## src/rtl/uart_pkg.sv

```systemverilog
// uart_pkg: shared receiver state encoding and framing constants
package uart_pkg;
    typedef enum logic [2:0] {
        WAIT_IDLE,
        IDLE,
        START,
        DATA,
        STOP
    } uart_rx_state_t;

    localparam int   UART_DATA_BITS  = 8;
    localparam logic UART_IDLE_LEVEL = 1'b1;
endpackage

```

## src/rtl/byte_fifo.sv

```systemverilog
// byte_fifo: circular byte buffer with combinational head read
// Ports: clk, reset (async active-low), push/push_data write side,
//        pop read side, head = oldest byte, full/empty flags, count = occupancy.
// A push while full is accepted only if a pop happens in the same cycle.
module byte_fifo #(
    parameter int DEPTH = 16
) (
    input  logic                     clk,
    input  logic                     reset,
    input  logic                     push,
    input  logic [7:0]               push_data,
    input  logic                     pop,
    output logic [7:0]               head,
    output logic                     full,
    output logic                     empty,
    output logic [$clog2(DEPTH):0]   count
);
    localparam int AW = $clog2(DEPTH);

    logic [AW:0] wr_ptr, rd_ptr;
    logic [7:0]  mem [DEPTH];
    logic        do_pop, do_push;

    // Pointers carry one extra wrap bit so full and empty are distinguishable.
    assign empty   = wr_ptr == rd_ptr;
    assign full    = (wr_ptr[AW] != rd_ptr[AW]) && (wr_ptr[AW-1:0] == rd_ptr[AW-1:0]);
    assign count   = wr_ptr - rd_ptr;
    assign head    = mem[rd_ptr[AW-1:0]];
    assign do_pop  = pop && !empty;
    assign do_push = push && (!full || do_pop);

    always_ff @(posedge clk or negedge reset) begin
        if (!reset) begin
            wr_ptr <= '0;
            rd_ptr <= '0;
            for (int i = 0; i < DEPTH; i++) mem[i] <= '0;
        end else begin
            if (do_push) begin
                mem[wr_ptr[AW-1:0]] <= push_data;
                wr_ptr <= wr_ptr + 1'b1;
            end
            if (do_pop) rd_ptr <= rd_ptr + 1'b1;
        end
    end
endmodule

```

## src/rtl/uart_byte_receiver.sv

```systemverilog
// uart_byte_receiver: 8N1 oversampling receiver feeding a byte FIFO
// Ports: clk, reset (async active-low), rx serial line (idles high),
//        uart_out_valid consumer request, uart_out_ready/uart_out_data delivery,
//        fifo_count occupancy, frame_error/overrun sticky flags, error_clear.
module uart_byte_receiver
    import uart_pkg::*;
#(
    parameter int CLKS_PER_BIT = 868,
    parameter int FIFO_DEPTH   = 16
) (
    input  logic                          clk,
    input  logic                          reset,
    input  logic                          rx,
    input  logic                          uart_out_valid,
    output logic [7:0]                    uart_out_data,
    output logic                          uart_out_ready,
    output logic [$clog2(FIFO_DEPTH):0]   fifo_count,
    output logic                          frame_error,
    output logic                          overrun,
    input  logic                          error_clear
);
    localparam int CW = $clog2(CLKS_PER_BIT);
    localparam int IW = $clog2(UART_DATA_BITS);
    localparam logic [CW-1:0] BIT_LAST  = CW'(CLKS_PER_BIT - 1);
    localparam logic [CW-1:0] HALF_LAST = CW'(CLKS_PER_BIT / 2 - 1);

    uart_rx_state_t            state;
    logic [CW-1:0]             bit_cnt;
    logic [IW-1:0]             bit_idx;
    logic [UART_DATA_BITS-1:0] shreg;
    logic                      rx_m, rx_s;
    logic                      stop_edge, push, bad_stop, full, empty, drop;

    always_ff @(posedge clk or negedge reset) begin
        if (!reset) begin
            rx_m <= UART_IDLE_LEVEL;
            rx_s <= UART_IDLE_LEVEL;
        end else begin
            rx_m <= rx;
            rx_s <= rx_m;
        end
    end

    // The push is decoded from the stop-sample edge itself so the byte lands
    // in the FIFO on that edge and is visible one cycle later.
    assign stop_edge      = state == STOP && bit_cnt == BIT_LAST;
    assign push           = stop_edge && rx_s;
    assign bad_stop       = stop_edge && !rx_s;
    assign uart_out_ready = uart_out_valid && !empty;
    assign drop           = push && full && !uart_out_ready;

    byte_fifo #(.DEPTH(FIFO_DEPTH)) u_fifo (
        .clk       (clk),
        .reset     (reset),
        .push      (push),
        .push_data (shreg),
        .pop       (uart_out_ready),
        .head      (uart_out_data),
        .full      (full),
        .empty     (empty),
        .count     (fifo_count)
    );

    always_ff @(posedge clk or negedge reset) begin
        if (!reset) begin
            state       <= WAIT_IDLE;
            bit_cnt     <= '0;
            bit_idx     <= '0;
            shreg       <= '0;
            frame_error <= 1'b0;
            overrun     <= 1'b0;
        end else begin
            // Set events take priority over a simultaneous clear.
            frame_error <= bad_stop || (frame_error && !error_clear);
            overrun     <= drop || (overrun && !error_clear);
            case (state)
                WAIT_IDLE: if (rx_s == UART_IDLE_LEVEL) state <= IDLE;
                IDLE: if (rx_s != UART_IDLE_LEVEL) begin
                    state   <= START;
                    bit_cnt <= '0;
                end
                START: if (bit_cnt == HALF_LAST) begin
                    state   <= rx_s ? IDLE : DATA;
                    bit_cnt <= '0;
                    bit_idx <= '0;
                end else begin
                    bit_cnt <= bit_cnt + 1'b1;
                end
                DATA: if (bit_cnt == BIT_LAST) begin
                    bit_cnt        <= '0;
                    shreg[bit_idx] <= rx_s;
                    bit_idx        <= bit_idx + 1'b1;
                    if (bit_idx == IW'(UART_DATA_BITS - 1)) state <= STOP;
                end else begin
                    bit_cnt <= bit_cnt + 1'b1;
                end
                STOP: if (bit_cnt == BIT_LAST) begin
                    state   <= rx_s ? IDLE : WAIT_IDLE;
                    bit_cnt <= '0;
                end else begin
                    bit_cnt <= bit_cnt + 1'b1;
                end
                default: state <= WAIT_IDLE;
            endcase
        end
    end
endmodule

```

## config.mk

```make
export PLATFORM = ihp-sg13g2
export DESIGN_NAME = uart_byte_receiver
export DESIGN_NICKNAME = d
export VERILOG_FILES = /design/src/rtl/uart_pkg.sv /design/src/rtl/byte_fifo.sv /design/src/rtl/uart_byte_receiver.sv
export SDC_FILE = /design/constraint.sdc
export NUM_CORES = 1
export LEC_CHECK = 0
export ABC_AREA = 1
export BUFFER_PORTS_ARGS = -buffer_cell sg13g2_buf_4
export CAP_MARGIN = 20
export CORE_AREA = 17 17 172 328
export CTS_CLUSTER_DIAMETER = 120
export DETAILED_ROUTE_END_ITERATION = 10
export DIE_AREA = 0 0 189 345
export PLACE_DENSITY = 0.52
export SETUP_SLACK_MARGIN = 0.05
export SYNTH_ARGS = -nofsm -noshare
export SYNTH_HDL_FRONTEND = slang
export SYNTH_SLANG_ARGS = --single-unit
export TNS_END_PERCENT = 20
```

## constraint.sdc

```tcl
create_clock -name clk -period 2.2 [get_ports clk]
set_input_delay 0.22 -clock clk [delete_from_list [all_inputs] [get_ports clk]]
set_output_delay 0.22 -clock clk [all_outputs]
set_load 0.03 [all_outputs]
```

# ---- After elaboration in Yosys (flattened, before gate mapping)
# Index checks and enable logic that the tools add are counted.
dict set report classes {
  add_sub_neg 5
  n_lt_le_gt_ge 5
  n_eq_ne 16
  muxes 25
  n_bitwise 2
  reduce_logical 29
}
# cell count
set ops {}
lappend ops {{bitwise mux 128 bit} 1}
lappend ops {{binary-select mux 8 bit (select 4 bit)} 1}
lappend ops {{demux 8 bit (select 4 bit)} 1}
lappend ops {{two-way mux 10 bit} 3}
lappend ops {{case mux 10 bit (3 select lines)} 1}
lappend ops {{two-way mux 3 bit} 8}
lappend ops {{two-way mux 8 bit} 3}
lappend ops {{case mux 3 bit (5 select lines)} 1}
lappend ops {{logical AND 1 bit} 13}
lappend ops {{adder 10 x 1 -> 10 bit, second input constant} 1}
lappend ops {{adder 5 x 1 -> 5 bit, second input constant} 2}
lappend ops {{equality test 10 bit, second input constant} 1}
lappend ops {{equality test 10 x 9 -> 1 bit, second input constant} 1}
lappend ops {{>= comparator 5 bit, second input constant} 2}
lappend ops {{inequality test 2 bit, second input constant} 5}
lappend ops {{NOT 4 -> 5 bit} 2}
lappend ops {{bitwise mux 8 bit} 1}
lappend ops {{equality test 3 x 2 -> 1 bit, second input constant} 2}
lappend ops {{equality test 3 bit, second input constant} 2}
lappend ops {{case mux 3 bit (2 select lines)} 1}
lappend ops {{AND reduction 6 bit} 1}
lappend ops {{equality test 5 bit} 1}
lappend ops {{zero test 1 bit} 5}
lappend ops {{< comparator 5 x 1 -> 1 bit, second input constant} 1}
lappend ops {{other kinds (18)} 22}
dict set report totals {
  regBits 166
  input_bits 5
  word_cells 108
}

# ---- Depth between registers and ports, before layout
# Gate-level depths: netlist of the first run.
dict set report depth {
  depth_word 6
  depth_mapped 12
}

# ---- Modules after synthesis
# A second synthesis of the first run with hierarchy kept.
dict set report unflattened {
  cells_unflattened 1077
  area_unflattened_um2 16619.5
}
# mod n_inst cells_each area_each_um2 seq_area_each_um2
set modules_own_cells {}
lappend modules_own_cells {byte_fifo 1 865 13702.0 6760.5}
lappend modules_own_cells {uart_byte_receiver 1 212 2917.5 1371.7}

# ---- Worst setup path before layout of the first run
# No wires, ideal clock.
dict set report synth_path {
  path_kind {register to output}
  from {reg u_fifo.rd_ptr[0]}
  to {out uart_out_data[4]}
  arrival_ns 1.124
  t_required_ns 1.980
  setup_slack_ns 0.856
  stages_incl_launch_ff 9
  cell_sequence {dfrbpq_1 -> buf_2 -> inv_1 -> buf_2 -> buf_1 -> nor2_1 -> o21ai_1 -> a21oi_1 -> o21ai_1}
}
dict set report synth_via {
  elab_chain_len 4
}
# element line
set synth_rtl {}
lappend synth_rtl {{start, declared} byte_fifo.sv:20} ;# logic [AW:0] wr_ptr, rd_ptr;
lappend synth_rtl {{start signal, assigned} byte_fifo.sv:42} ;# if (do_pop) rd_ptr <= rd_ptr + 1'b1;
lappend synth_rtl {{NOT 4 -> 5 bit (not written as such)} byte_fifo.sv:28} ;# assign head = mem[rd_ptr[AW-1:0]];
lappend synth_rtl {{binary-select mux 8 bit (select 4 bit)} byte_fifo.sv:28}
lappend synth_rtl {{two-way mux 8 bit (not written as such) (2 in a row)} byte_fifo.sv:28}
lappend synth_rtl {{end, declared} uart_byte_receiver.sv:15} ;# output logic [7:0] uart_out_data,
# No other way between the ends. The select of a mux whose other input is x is not followed.

# ---- Worst setup path after layout of the first run
dict set report layout_path {
  from {reg u_fifo.rd_ptr[1]}
  to {out uart_out_data[6]}
}
# The elaborated chain is that of the path after synthesis.

==> results of run 1 <==
-- registers in the layout, summed over array words and instances, names as in the netlist --
register	cells
u_fifo.mem	128
bit_cnt	10
shreg	8
u_fifo.rd_ptr	5
u_fifo.wr_ptr	5
bit_idx	3
state	3
frame_error	1
overrun	1
rx_m	1
rx_s	1
-- worst max-delay path by stage --
stage                     depth (start not counted)  slack (ps)        startpoint               end
after floorplan                                   8         860  u_fifo.rd_ptr[0]  uart_out_data[4]
after CTS                                         9          60  u_fifo.rd_ptr[1]  uart_out_data[6]
after global placement                            9         220  u_fifo.rd_ptr[1]  uart_out_data[6]
after detailed placement                          9         250  u_fifo.rd_ptr[1]  uart_out_data[6]
final                                             9         220  u_fifo.rd_ptr[1]  uart_out_data[6]
after global routing                              9          60  u_fifo.rd_ptr[1]  uart_out_data[4]
-- placed cells by master (no fill, tap or decap), types with 15 or more instances in the layout --
cell        n
nor2_1     47
inv_1      46
buf_2      15
nand2b_1   43
nand4_1   114
a22oi_1    17
a21oi_1    32
buf_4      22
dfrbpq_1  164
nand3_1    53
buf_16     49
buf_1     131
o21ai_1    64
nor3_1     18
nand2_1   304
-- layer usage --
layer   global-route usage, %  vias to the layer above  wire length (um)
Metal5                      0                        -                 7
Metal4                  0.398                        2              2610
Metal3                   9.89                      327             13700
Metal2                   24.6                     3880             22900
Metal1                      -                     3985                 -
-- metrics by stage --
step                      hold WS, ps  power [uW]
after global routing             45.1       11300
after floorplan                   184        5570
after detailed placement          184        6470
after CTS                        34.8       10900
final                            80.9       10900
after global placement            184        6480
-- area by class of cell --
cell class                      count  area [um^2]  area share (%)
Inverter                           49          312            1.66
Sequential cell                   166         8140            43.2
Timing Repair Buffer              171         1470            7.80
Clock inverter                      6         32.7           0.173
Clock buffer                       49         2220            11.8
Multi-Input combinational cell    752         6660            35.4
-- logic make-up (layout without fill, tap and decap cells) --
| logic type | Yosys count | after routing | share of synthesized area (%) |
|---|---|---|---|
| simple gates | 612 | 612 | 31.8 |
| flops | 166 | 166 | 49.6 |
| buf+inv | 153 | 275 | 9.80 |
| compound gates | 123 | 123 | 7.32 |
| xor+xnor | 17 | 17 | 1.51 |
-- repair_timing --
action,in CTS,in global routing
resized for setup,6,4
hold buffers,1,0
endpoints found under the hold margin,1,0
endpoints found under the setup margin,6,7
pin swaps,1,2
setup buffers,0,0
-- power by group through the flow --
stage | clock network (uW) | registers, uW | logic, uW
2_1_floorplan | 0 | 4300 | 1270
3_3_place_gp | 0 | 4340 | 2130
3_5_place_dp | 0 | 4340 | 2130
4_1_cts | 4450 | 4320 | 2150
5_1_grt | 4600 | 4330 | 2360
6_report | 4420 | 4320 | 2150
==> flow_metrics.py, run 1 <==
metrics = {
    "timing": {
        "worstMarginPinSlew_ps": 462,
        "fmax_mhz": 505,
        "setup_tns_ps": 0,
        "rsz0062_at_grt": "false",
        "worst_slack_ps": 221,
        "finClkSkew_ps": 13.7,
        "relSlewSlack_pct": 81.6,
        "slew_viol_final": 0,
        "hold_viol_final": 0,
        "finalSetupViolations": 0,
        "fanout_violations": 1,
        "fin_crit_ps": 1980,
        "post-route-period-util_pct": 90.0,
    },
    "worst_setup_path": {
        "worst_path_max_delay_cell": "a221oi_1",
        "required_ps": 1980,
        "crit_top_cell": "buf_2",
        "worstPathArrival_ps": 1760,
        "end_kind": "output port",
        "crit_path_max_incr_delay_ps": 320,
        "r2r_end": "u_fifo.mem[35]",
        "crit_path_start_kind": "flop",
        "crit_buf_inv": 4,
        "critPathMaxFanout": 8,
        "cpLargestDelayFamily": "buffers and inverters",
        "rrSetupSlack_ps": 360,
        "crit_type": "reg -> out",
        "rr_startpoint": "state[1]",
        "reg2reg_depth": 10,
        "path_cells": "inv_2, nor2_1, buf_2, buf_2, a221oi_1, o21ai_1, nand3_1, nand2_2, buf_4",
    },
    "global_route": {
        "grt_usage_pct": 8.26,
        "first_global_vias": 7854,
        "grt_pass1_wl_um": 59000,
        "grt_max_degree": 17,
        "antenna_found_initial": 0,
        "grt-ovfl-total": 0,
    },
    "hold_path": {
        "hold_class": "in -> reg",
        "whs_path_depth": 2,
        "min_from": "error_clear",
        "holdPathEnd": "frame_error",
    },
    "cells_and_area": {
        "drive_gt1_share_pct": 10.1,
        "post-route-cell-area_mm2": 0.0188,
        "antennaDiodeCount": 0,
        "final_util_pct": 39.8,
        "finalNonFillerCells": 1193,
        "fill_cells": 3013,
        "area_delta_synth_final_pct": 14.9,
        "design.final.nets": 1194,
    },
    "yosys": {
        "ys_warn_count": 1,
        "synth-seq-area-share_pct": 49.6,
        "synth_most_common_cell": "nand2_1",
        "synth_area_mm2": 0.0164,
        "synthTopCellsByCount": "306 x nand2_1, 166 x dfrbpq_1, 114 x nand4_1, 64 x o21ai_1, 61 x buf_1",
        "postSynthAreaPerCell_um2": 15.3,
        "synth_top_area_share_pct": 49.6,
        "yosys.area.top_type": "dfrbpq_1",
        "synthCells": 1071,
        "synth_area_leaders": "dfrbpq_1 50%, nand2_1 14%, nand4_1 7.6%",
        "postSynthNetCount": 1076,
        "ys.flop_type": "dfrbpq_1",
        "ys_types": 32,
        "ys_ff_latch": 166,
    },
    "clocking": {
        "cts_sinks": 166,
        "cts_buffers": 49,
        "cts.path.max_buffers": 3,
        "insertion_delay_ps": 300,
        "path_clk_slew_ps": 20,
        "cts-root-buf": "buf_16",
        "htreeDepth": 5,
        "cts_tree": "built",
    },
    "job": {
        "drv_cap": 0,
    },
    "route": {
        "routedWlPerCell_um": 32.9,
        "initialDrtViolationCount": 625,
        "ant_nets": 0,
        "firstDrtPassIters": 5,
        "wl_um": 39200,
        "viasPerCell": 6.87,
        "drc_errors": 0,
        "num_vias": 8194,
    },
    "power": {
        "ir_worst_vdd_uv": 24000,
        "p_int_uw": 8170,
        "seq_power_share_pct": 39.7,
        "power_frac_clock_pct": 40.6,
        "power_density_mw_per_mm2": 578,
        "netSwitchingFraction_pct": 25.0,
        "p_sw_uw": 2720,
        "p_comb_share_pct": 19.7,
        "p_leak_uw": 1.88,
    },
    "place": {
        "place.gp.congestion": 0.453,
        "io_buffers": 20,
        "dp_slack_ps": 253,
        "dp.final_hpwl_um": 31000,
        "dp_cells": 1137,
        "placed_area_mm2": 0.0165,
    },
    "die": {
        "dieArea_mm2": 0.0652,
        "io_pins": 21,
        "well_tap_count": 0,
        "die_h_um": 345,
        "die_w_um": 189,
        "core_area_mm2": 0.0473,
        "num_rows": 81,
        "floorplan.initialDensity_pct": 34.6,
    },
    "outcome": {
        "violations": "fanout limit",
        "outcome": "complete, but fails checks",
    },
}
Power figures use the tool's default switching activity.
==> run 2: changes to the inputs <==
==> constraint.sdc (replaced) <==
create_clock -name clk -period 2.3 [get_ports clk]
set_input_delay 0.23 -clock clk [delete_from_list [all_inputs] [get_ports clk]]
set_output_delay 0.23 -clock clk [all_outputs]
set_load 0.03 [all_outputs]
==> flow_metrics.py, run 2 (same netlist as run 1, synthesis figures left out) <==
metrics = {
    "place": {
        "dp_slack_ps": 244,
        "place.gp.congestion": 0.453,
        "dp_cells": 1136,
        "dp.final_hpwl_um": 30700,
        "placed_area_mm2": 0.0165,
        "io_buffers": 20,
    },
    "timing": {
        "setup_tns_ps": 0,
        "relSlewSlack_pct": 84.3,
        "finClkSkew_ps": 12.9,
        "worstMarginPinSlew_ps": 393,
        "hold_viol_final": 0,
        "slew_viol_final": 0,
        "rsz0062_at_grt": "true",
        "fmax_mhz": 481,
        "worst_slack_ps": 221,
        "fin_crit_ps": 2080,
        "fanout_violations": 1,
        "post-route-period-util_pct": 90.4,
        "hold_slack_ps": 96.9,
        "finalSetupViolations": 0,
    },
    "route": {
        "ant_nets": 0,
        "initialDrtViolationCount": 664,
        "num_vias": 8153,
        "wl_um": 39200,
        "viasPerCell": 6.83,
        "drc_errors": 0,
        "firstDrtPassIters": 5,
        "routedWlPerCell_um": 32.9,
    },
    "worst_setup_path": {
        "crit_type": "reg -> out",
        "rr_startpoint": "state[1]",
        "crit_path_max_incr_delay_ps": 280,
        "r2r_end": "u_fifo.mem[120]",
        "path_cells": "nand2_1, inv_1, buf_2, buf_1, a221oi_1, o21ai_1, nand3_1, nand2_1, buf_4",
        "worstPathArrival_ps": 1850,
        "critPathMaxFanout": 8,
        "crit_start": "u_fifo.rd_ptr[0]",
        "crit_end": "uart_out_data[0]",
        "rrSetupSlack_ps": 310,
        "crit_top_cell": "nand2_1",
        "end_kind": "output port",
        "required_ps": 2070,
        "reg2reg_depth": 9,
        "crit_path_start_kind": "flop",
        "worst_path_max_delay_cell": "a221oi_1",
    },
    "die": {
        "io_pins": 21,
        "num_rows": 81,
        "well_tap_count": 0,
        "floorplan.initialDensity_pct": 34.6,
        "die_h_um": 345,
        "core_area_mm2": 0.0473,
        "die_w_um": 189,
        "dieArea_mm2": 0.0652,
    },
    "cells_and_area": {
        "area_delta_synth_final_pct": 14.8,
        "layout_common_cells": "306 x nand2_1, 166 x dfrbpq_1, 130 x buf_1",
        "antennaDiodeCount": 0,
        "post-route-cell-area_mm2": 0.0188,
        "drive_gt1_share_pct": 9.89,
        "finalNonFillerCells": 1193,
        "largest_reg_flops": 128,
        "design.final.nets": 1194,
        "final_common_cell": "nand2_1",
        "top_register": "u_fifo.mem",
        "reg.largest.list": "u_fifo.mem (128), bit_cnt (10), shreg (8)",
    },
    "power": {
        "p_leak_uw": 1.87,
        "power_density_mw_per_mm2": 553,
        "ir_worst_vdd_uv": 13800,
    },
    "clocking": {
        "insertion_delay_ps": 300,
        "path_clk_slew_ps": 20,
        "cts-root-buf": "buf_16",
        "htreeDepth": 5,
        "cts_tree": "built",
        "cts_buffers": 49,
        "cts_sinks": 166,
        "cts.path.max_buffers": 3,
    },
    "hold_path": {
        "hold_class": "in -> reg",
    },
    "outcome": {
        "violations": "fanout limit",
        "outcome": "complete, but fails checks",
    },
    "global_route": {
        "grt_usage_pct": 8.18,
        "grt_max_degree": 17,
        "first_global_vias": 7905,
        "antenna_found_initial": 0,
        "grt-ovfl-total": 0,
        "grt_pass1_wl_um": 58300,
    },
    "job": {
        "drv_cap": 0,
    },
}
run 2: cell types whose count changed in the layout (fill, tap and decap cells not counted):
cell,change
inv_2,-1
buf_1,-1
dfrbpq_1,+2
buf_4,-1
nor2_1,-1
buf_2,+2
nor2_2,+1
dfrbpq_2,-2
inv_1,+1
nand2_2,-2
nand2_1,+2
run 2: repair_timing:
action,CTS,global route
resized for setup,0,4
endpoints found under the hold margin,0,1
hold buffers,0,1
setup endpoints to repair,0,21
setup buffers,0,1
run 2: metal layers:
| layer | up-vias | wire (um) | part of all wire, % | GRT usage, % |
|---|---|---|---|---|
| Metal1 | 3989 | - | - | - |
| Metal2 | 3826 | 21700 | 55 | 23.1 |
| Metal3 | 334 | 13700 | 35 | 9.98 |
| Metal4 | 4 | 3770 | 9.6 | 1.41 |
| Metal5 | - | 3 | 0.0077 | 0 |
run 2: final cells by class:
| cell class | count | area [um^2] |
|---|---|---|
| clock buffer | 49 | 2220 |
| timing repair buffer | 171 | 1470 |
| clock inverter | 6 | 32.7 |
| sequential | 166 | 8130 |
| fill | 3035 | 28500 |
| multi-input combinational | 752 | 6660 |
| inverter | 49 | 310 |
run 2: worst min path at each step:
stage | startpoint | endpoint | slack [ps] | cells past startpoint
after floorplan | rx_m | rx_s | 180 | 0
after global placement | rx_m | rx_s | 190 | 0
after global routing | error_clear | frame_error | 50 | 2
final | error_clear | frame_error | 100 | 2
after CTS | rx | rx_m | 20 | 2
after detailed placement | rx_m | rx_s | 190 | 0
run 2: critical path: cells and delay by family (launching register included):
kind | cells | cell delay (ps)
buffers and inverters | 4 | 600
AO/OA/AOI/OAI | 2 | 420
AND/OR/NAND/NOR | 3 | 300
flip-flops | 1 | 230
run 2: stage by stage:
stage               total power (uW)  utilization [%]
finish                         10400             39.8
global route                   10800             39.8
CTS                            10400             39.7
floorplan                       5330                -
global placement                6170             34.9
detailed placement              6180             34.9
run 2: power by group:
part           internal (uW)  switching [uW]
Combinational            668            1380
Sequential              4050            67.7
Clock                   3090            1160
Total                   7800            2600
==> run 3: changes to the inputs <==
==> constraint.sdc (replaced) <==
create_clock -name clk -period 2.3 [get_ports clk]
set_input_delay 0.23 -clock clk [delete_from_list [all_inputs] [get_ports clk]]
set_output_delay 0.23 -clock clk [all_outputs]
set_load 0.05 [all_outputs]
==> flow_metrics.py, run 3 (same netlist as run 1, synthesis figures left out) <==
metrics = {
    "outcome": {
        "outcome": "complete, but fails checks",
        "violations": "fanout limit",
    },
    "worst_setup_path": {
        "critPathMaxFanout": 8,
        "worst_path_max_delay_cell": "a221oi_1",
        "crit_path_start_kind": "flop",
        "path_cells": "buf_2, nor2_1, buf_2, buf_2, a221oi_1, o21ai_1, nand3_1, nand2_1, buf_4",
        "crit_buf_inv": 4,
        "worstPathArrival_ps": 1890,
        "crit_start": "u_fifo.rd_ptr[0]",
        "crit_top_cell": "buf_2",
        "end_kind": "output port",
        "rr_startpoint": "state[1]",
        "required_ps": 2070,
        "crit_type": "reg -> out",
        "cpLargestDelayFamily": "buffers and inverters",
        "crit_path_max_incr_delay_ps": 300,
    },
    "cells_and_area": {
        "design.final.nets": 1188,
        "final_common_cell": "nand2_1",
        "layout_common_cells": "306 x nand2_1, 166 x dfrbpq_1, 133 x buf_1",
        "antennaDiodeCount": 0,
        "reg.largest.list": "u_fifo.mem (128), bit_cnt (10), shreg (8)",
        "final_util_pct": 39.6,
        "drive_gt1_share_pct": 9.35,
        "fill_cells": 3012,
        "top_register": "u_fifo.mem",
        "area_delta_synth_final_pct": 14.2,
        "largest_reg_flops": 128,
    },
    "timing": {
        "worstMarginPinSlew_ps": 438,
        "rsz0062_at_grt": "true",
        "setup_tns_ps": 0,
        "relSlewSlack_pct": 82.5,
        "hold_viol_final": 0,
        "post-route-period-util_pct": 92.0,
        "fmax_mhz": 473,
        "slew_viol_final": 0,
        "finalSetupViolations": 0,
        "finClkSkew_ps": 8.61,
        "fin_crit_ps": 2120,
        "fanout_violations": 1,
    },
    "clocking": {
        "cts_setup_buffers": 0,
        "path_clk_slew_ps": 20,
        "htreeDepth": 5,
        "cts_tree": "built",
        "cts-root-buf": "buf_16",
        "ctsHoldBuffers": 0,
        "cts.path.max_buffers": 3,
        "insertion_delay_ps": 300,
        "cts_sinks": 166,
        "cts_buffers": 49,
    },
    "global_route": {
        "grt_max_degree": 17,
        "grt_usage_pct": 8.19,
        "antenna_found_initial": 0,
        "first_global_vias": 7798,
        "grt_pass1_wl_um": 58200,
        "grt-ovfl-total": 0,
    },
    "route": {
        "ant_nets": 0,
        "wl_metal4_um": 3290,
        "metal2Wirelength_um": 22300,
        "routedWlPerCell_um": 32.9,
        "wl_metal3_um": 13500,
        "num_vias": 8149,
        "wl_um": 39000,
        "firstDrtPassIters": 4,
        "initialDrtViolationCount": 578,
        "viasPerCell": 6.87,
        "drc_errors": 0,
    },
    "power": {
        "netSwitchingFraction_pct": 25.9,
        "p_total_uw": 10500,
        "power_frac_clock_pct": 40.5,
        "p_sw_uw": 2710,
        "seq_power_share_pct": 39.2,
        "p_comb_share_pct": 20.3,
        "power_density_mw_per_mm2": 561,
        "p_leak_uw": 1.88,
        "p_int_uw": 7780,
        "ir_worst_vdd_uv": 12500,
    },
    "hold_path": {
        "hold_class": "in -> reg",
        "min_from": "rx",
    },
    "die": {
        "die_h_um": 345,
        "core_area_mm2": 0.0473,
        "well_tap_count": 0,
        "num_rows": 81,
        "io_pins": 21,
        "die_w_um": 189,
        "dieArea_mm2": 0.0652,
        "floorplan.initialDensity_pct": 34.6,
    },
    "place": {
        "io_buffers": 20,
        "dp.final_hpwl_um": 30800,
        "place.gp.congestion": 0.453,
    },
    "job": {
        "drv_cap": 0,
    },
}
## run 3: per-stage QoR
step | std cells | hold slack (ps) | cell area (um^2) | setup slack, ps
floorplan | 1071 | 184 | 16400 | 808
global placement | 1132 | 189 | 16500 | 321
detailed placement | 1132 | 190 | 16500 | 299
CTS | 1187 | 30.2 | 18700 | 78.2
global route | 1187 | 34.0 | 18700 | 42.8
finish | 1187 | 60.6 | 18700 | 184
## run 3: per-layer routing
metal / GRT usage, % / vias up / share of wire (%)
Metal1: - / 3976 / -
Metal2: 24.0 / 3834 / 57
Metal3: 9.79 / 339 / 35
Metal4: 0.836 / 0 / 8.4
Metal5: 0 / - / 0
## run 3: path summary, 6_finish.rpt
check | slack [ps] | end | cells past startpoint
worst max-delay path | 180 | uart_out_data[6] | 9
worst min-delay path | 60 | rx_m | 2
worst max register to register | 330 | u_fifo.mem[89] | 10
worst min register to register | 190 | rx_s | 0
max in group asynchronous | 1410 | u_fifo.mem[3] | 4
min in group asynchronous | 310 | bit_cnt[0] | 2
## run 3: power by group through the flow
| stage | sequential, uW | combinational [uW] | clock (uW) |
|---|---|---|---|
| after floorplan | 4120 | 1330 | 0 |
| after global placement | 4140 | 2120 | 0 |
| after detailed placement | 4140 | 2120 | 0 |
| after CTS | 4120 | 2140 | 4280 |
| after global routing | 4120 | 2320 | 4420 |
| final | 4120 | 2130 | 4250 |
## run 3: what timing repair did
item | in CTS | in global routing
setup endpoints to repair | 1 | 6
cloned | 0 | 0
gates resized for setup | 3 | 4
pin swaps | 1 | 1
## run 3: layout make-up
class                           instances  area [um^2]  share of cell area, %
Clock inverter                          6         32.7                  0.174
Clock buffer                           49         2220                   11.9
Timing Repair Buffer                  165         1360                   7.29
Inverter                               49          314                   1.68
Sequential cell                       166         8130                   43.4
Multi-Input combinational cell        752         6660                   35.5
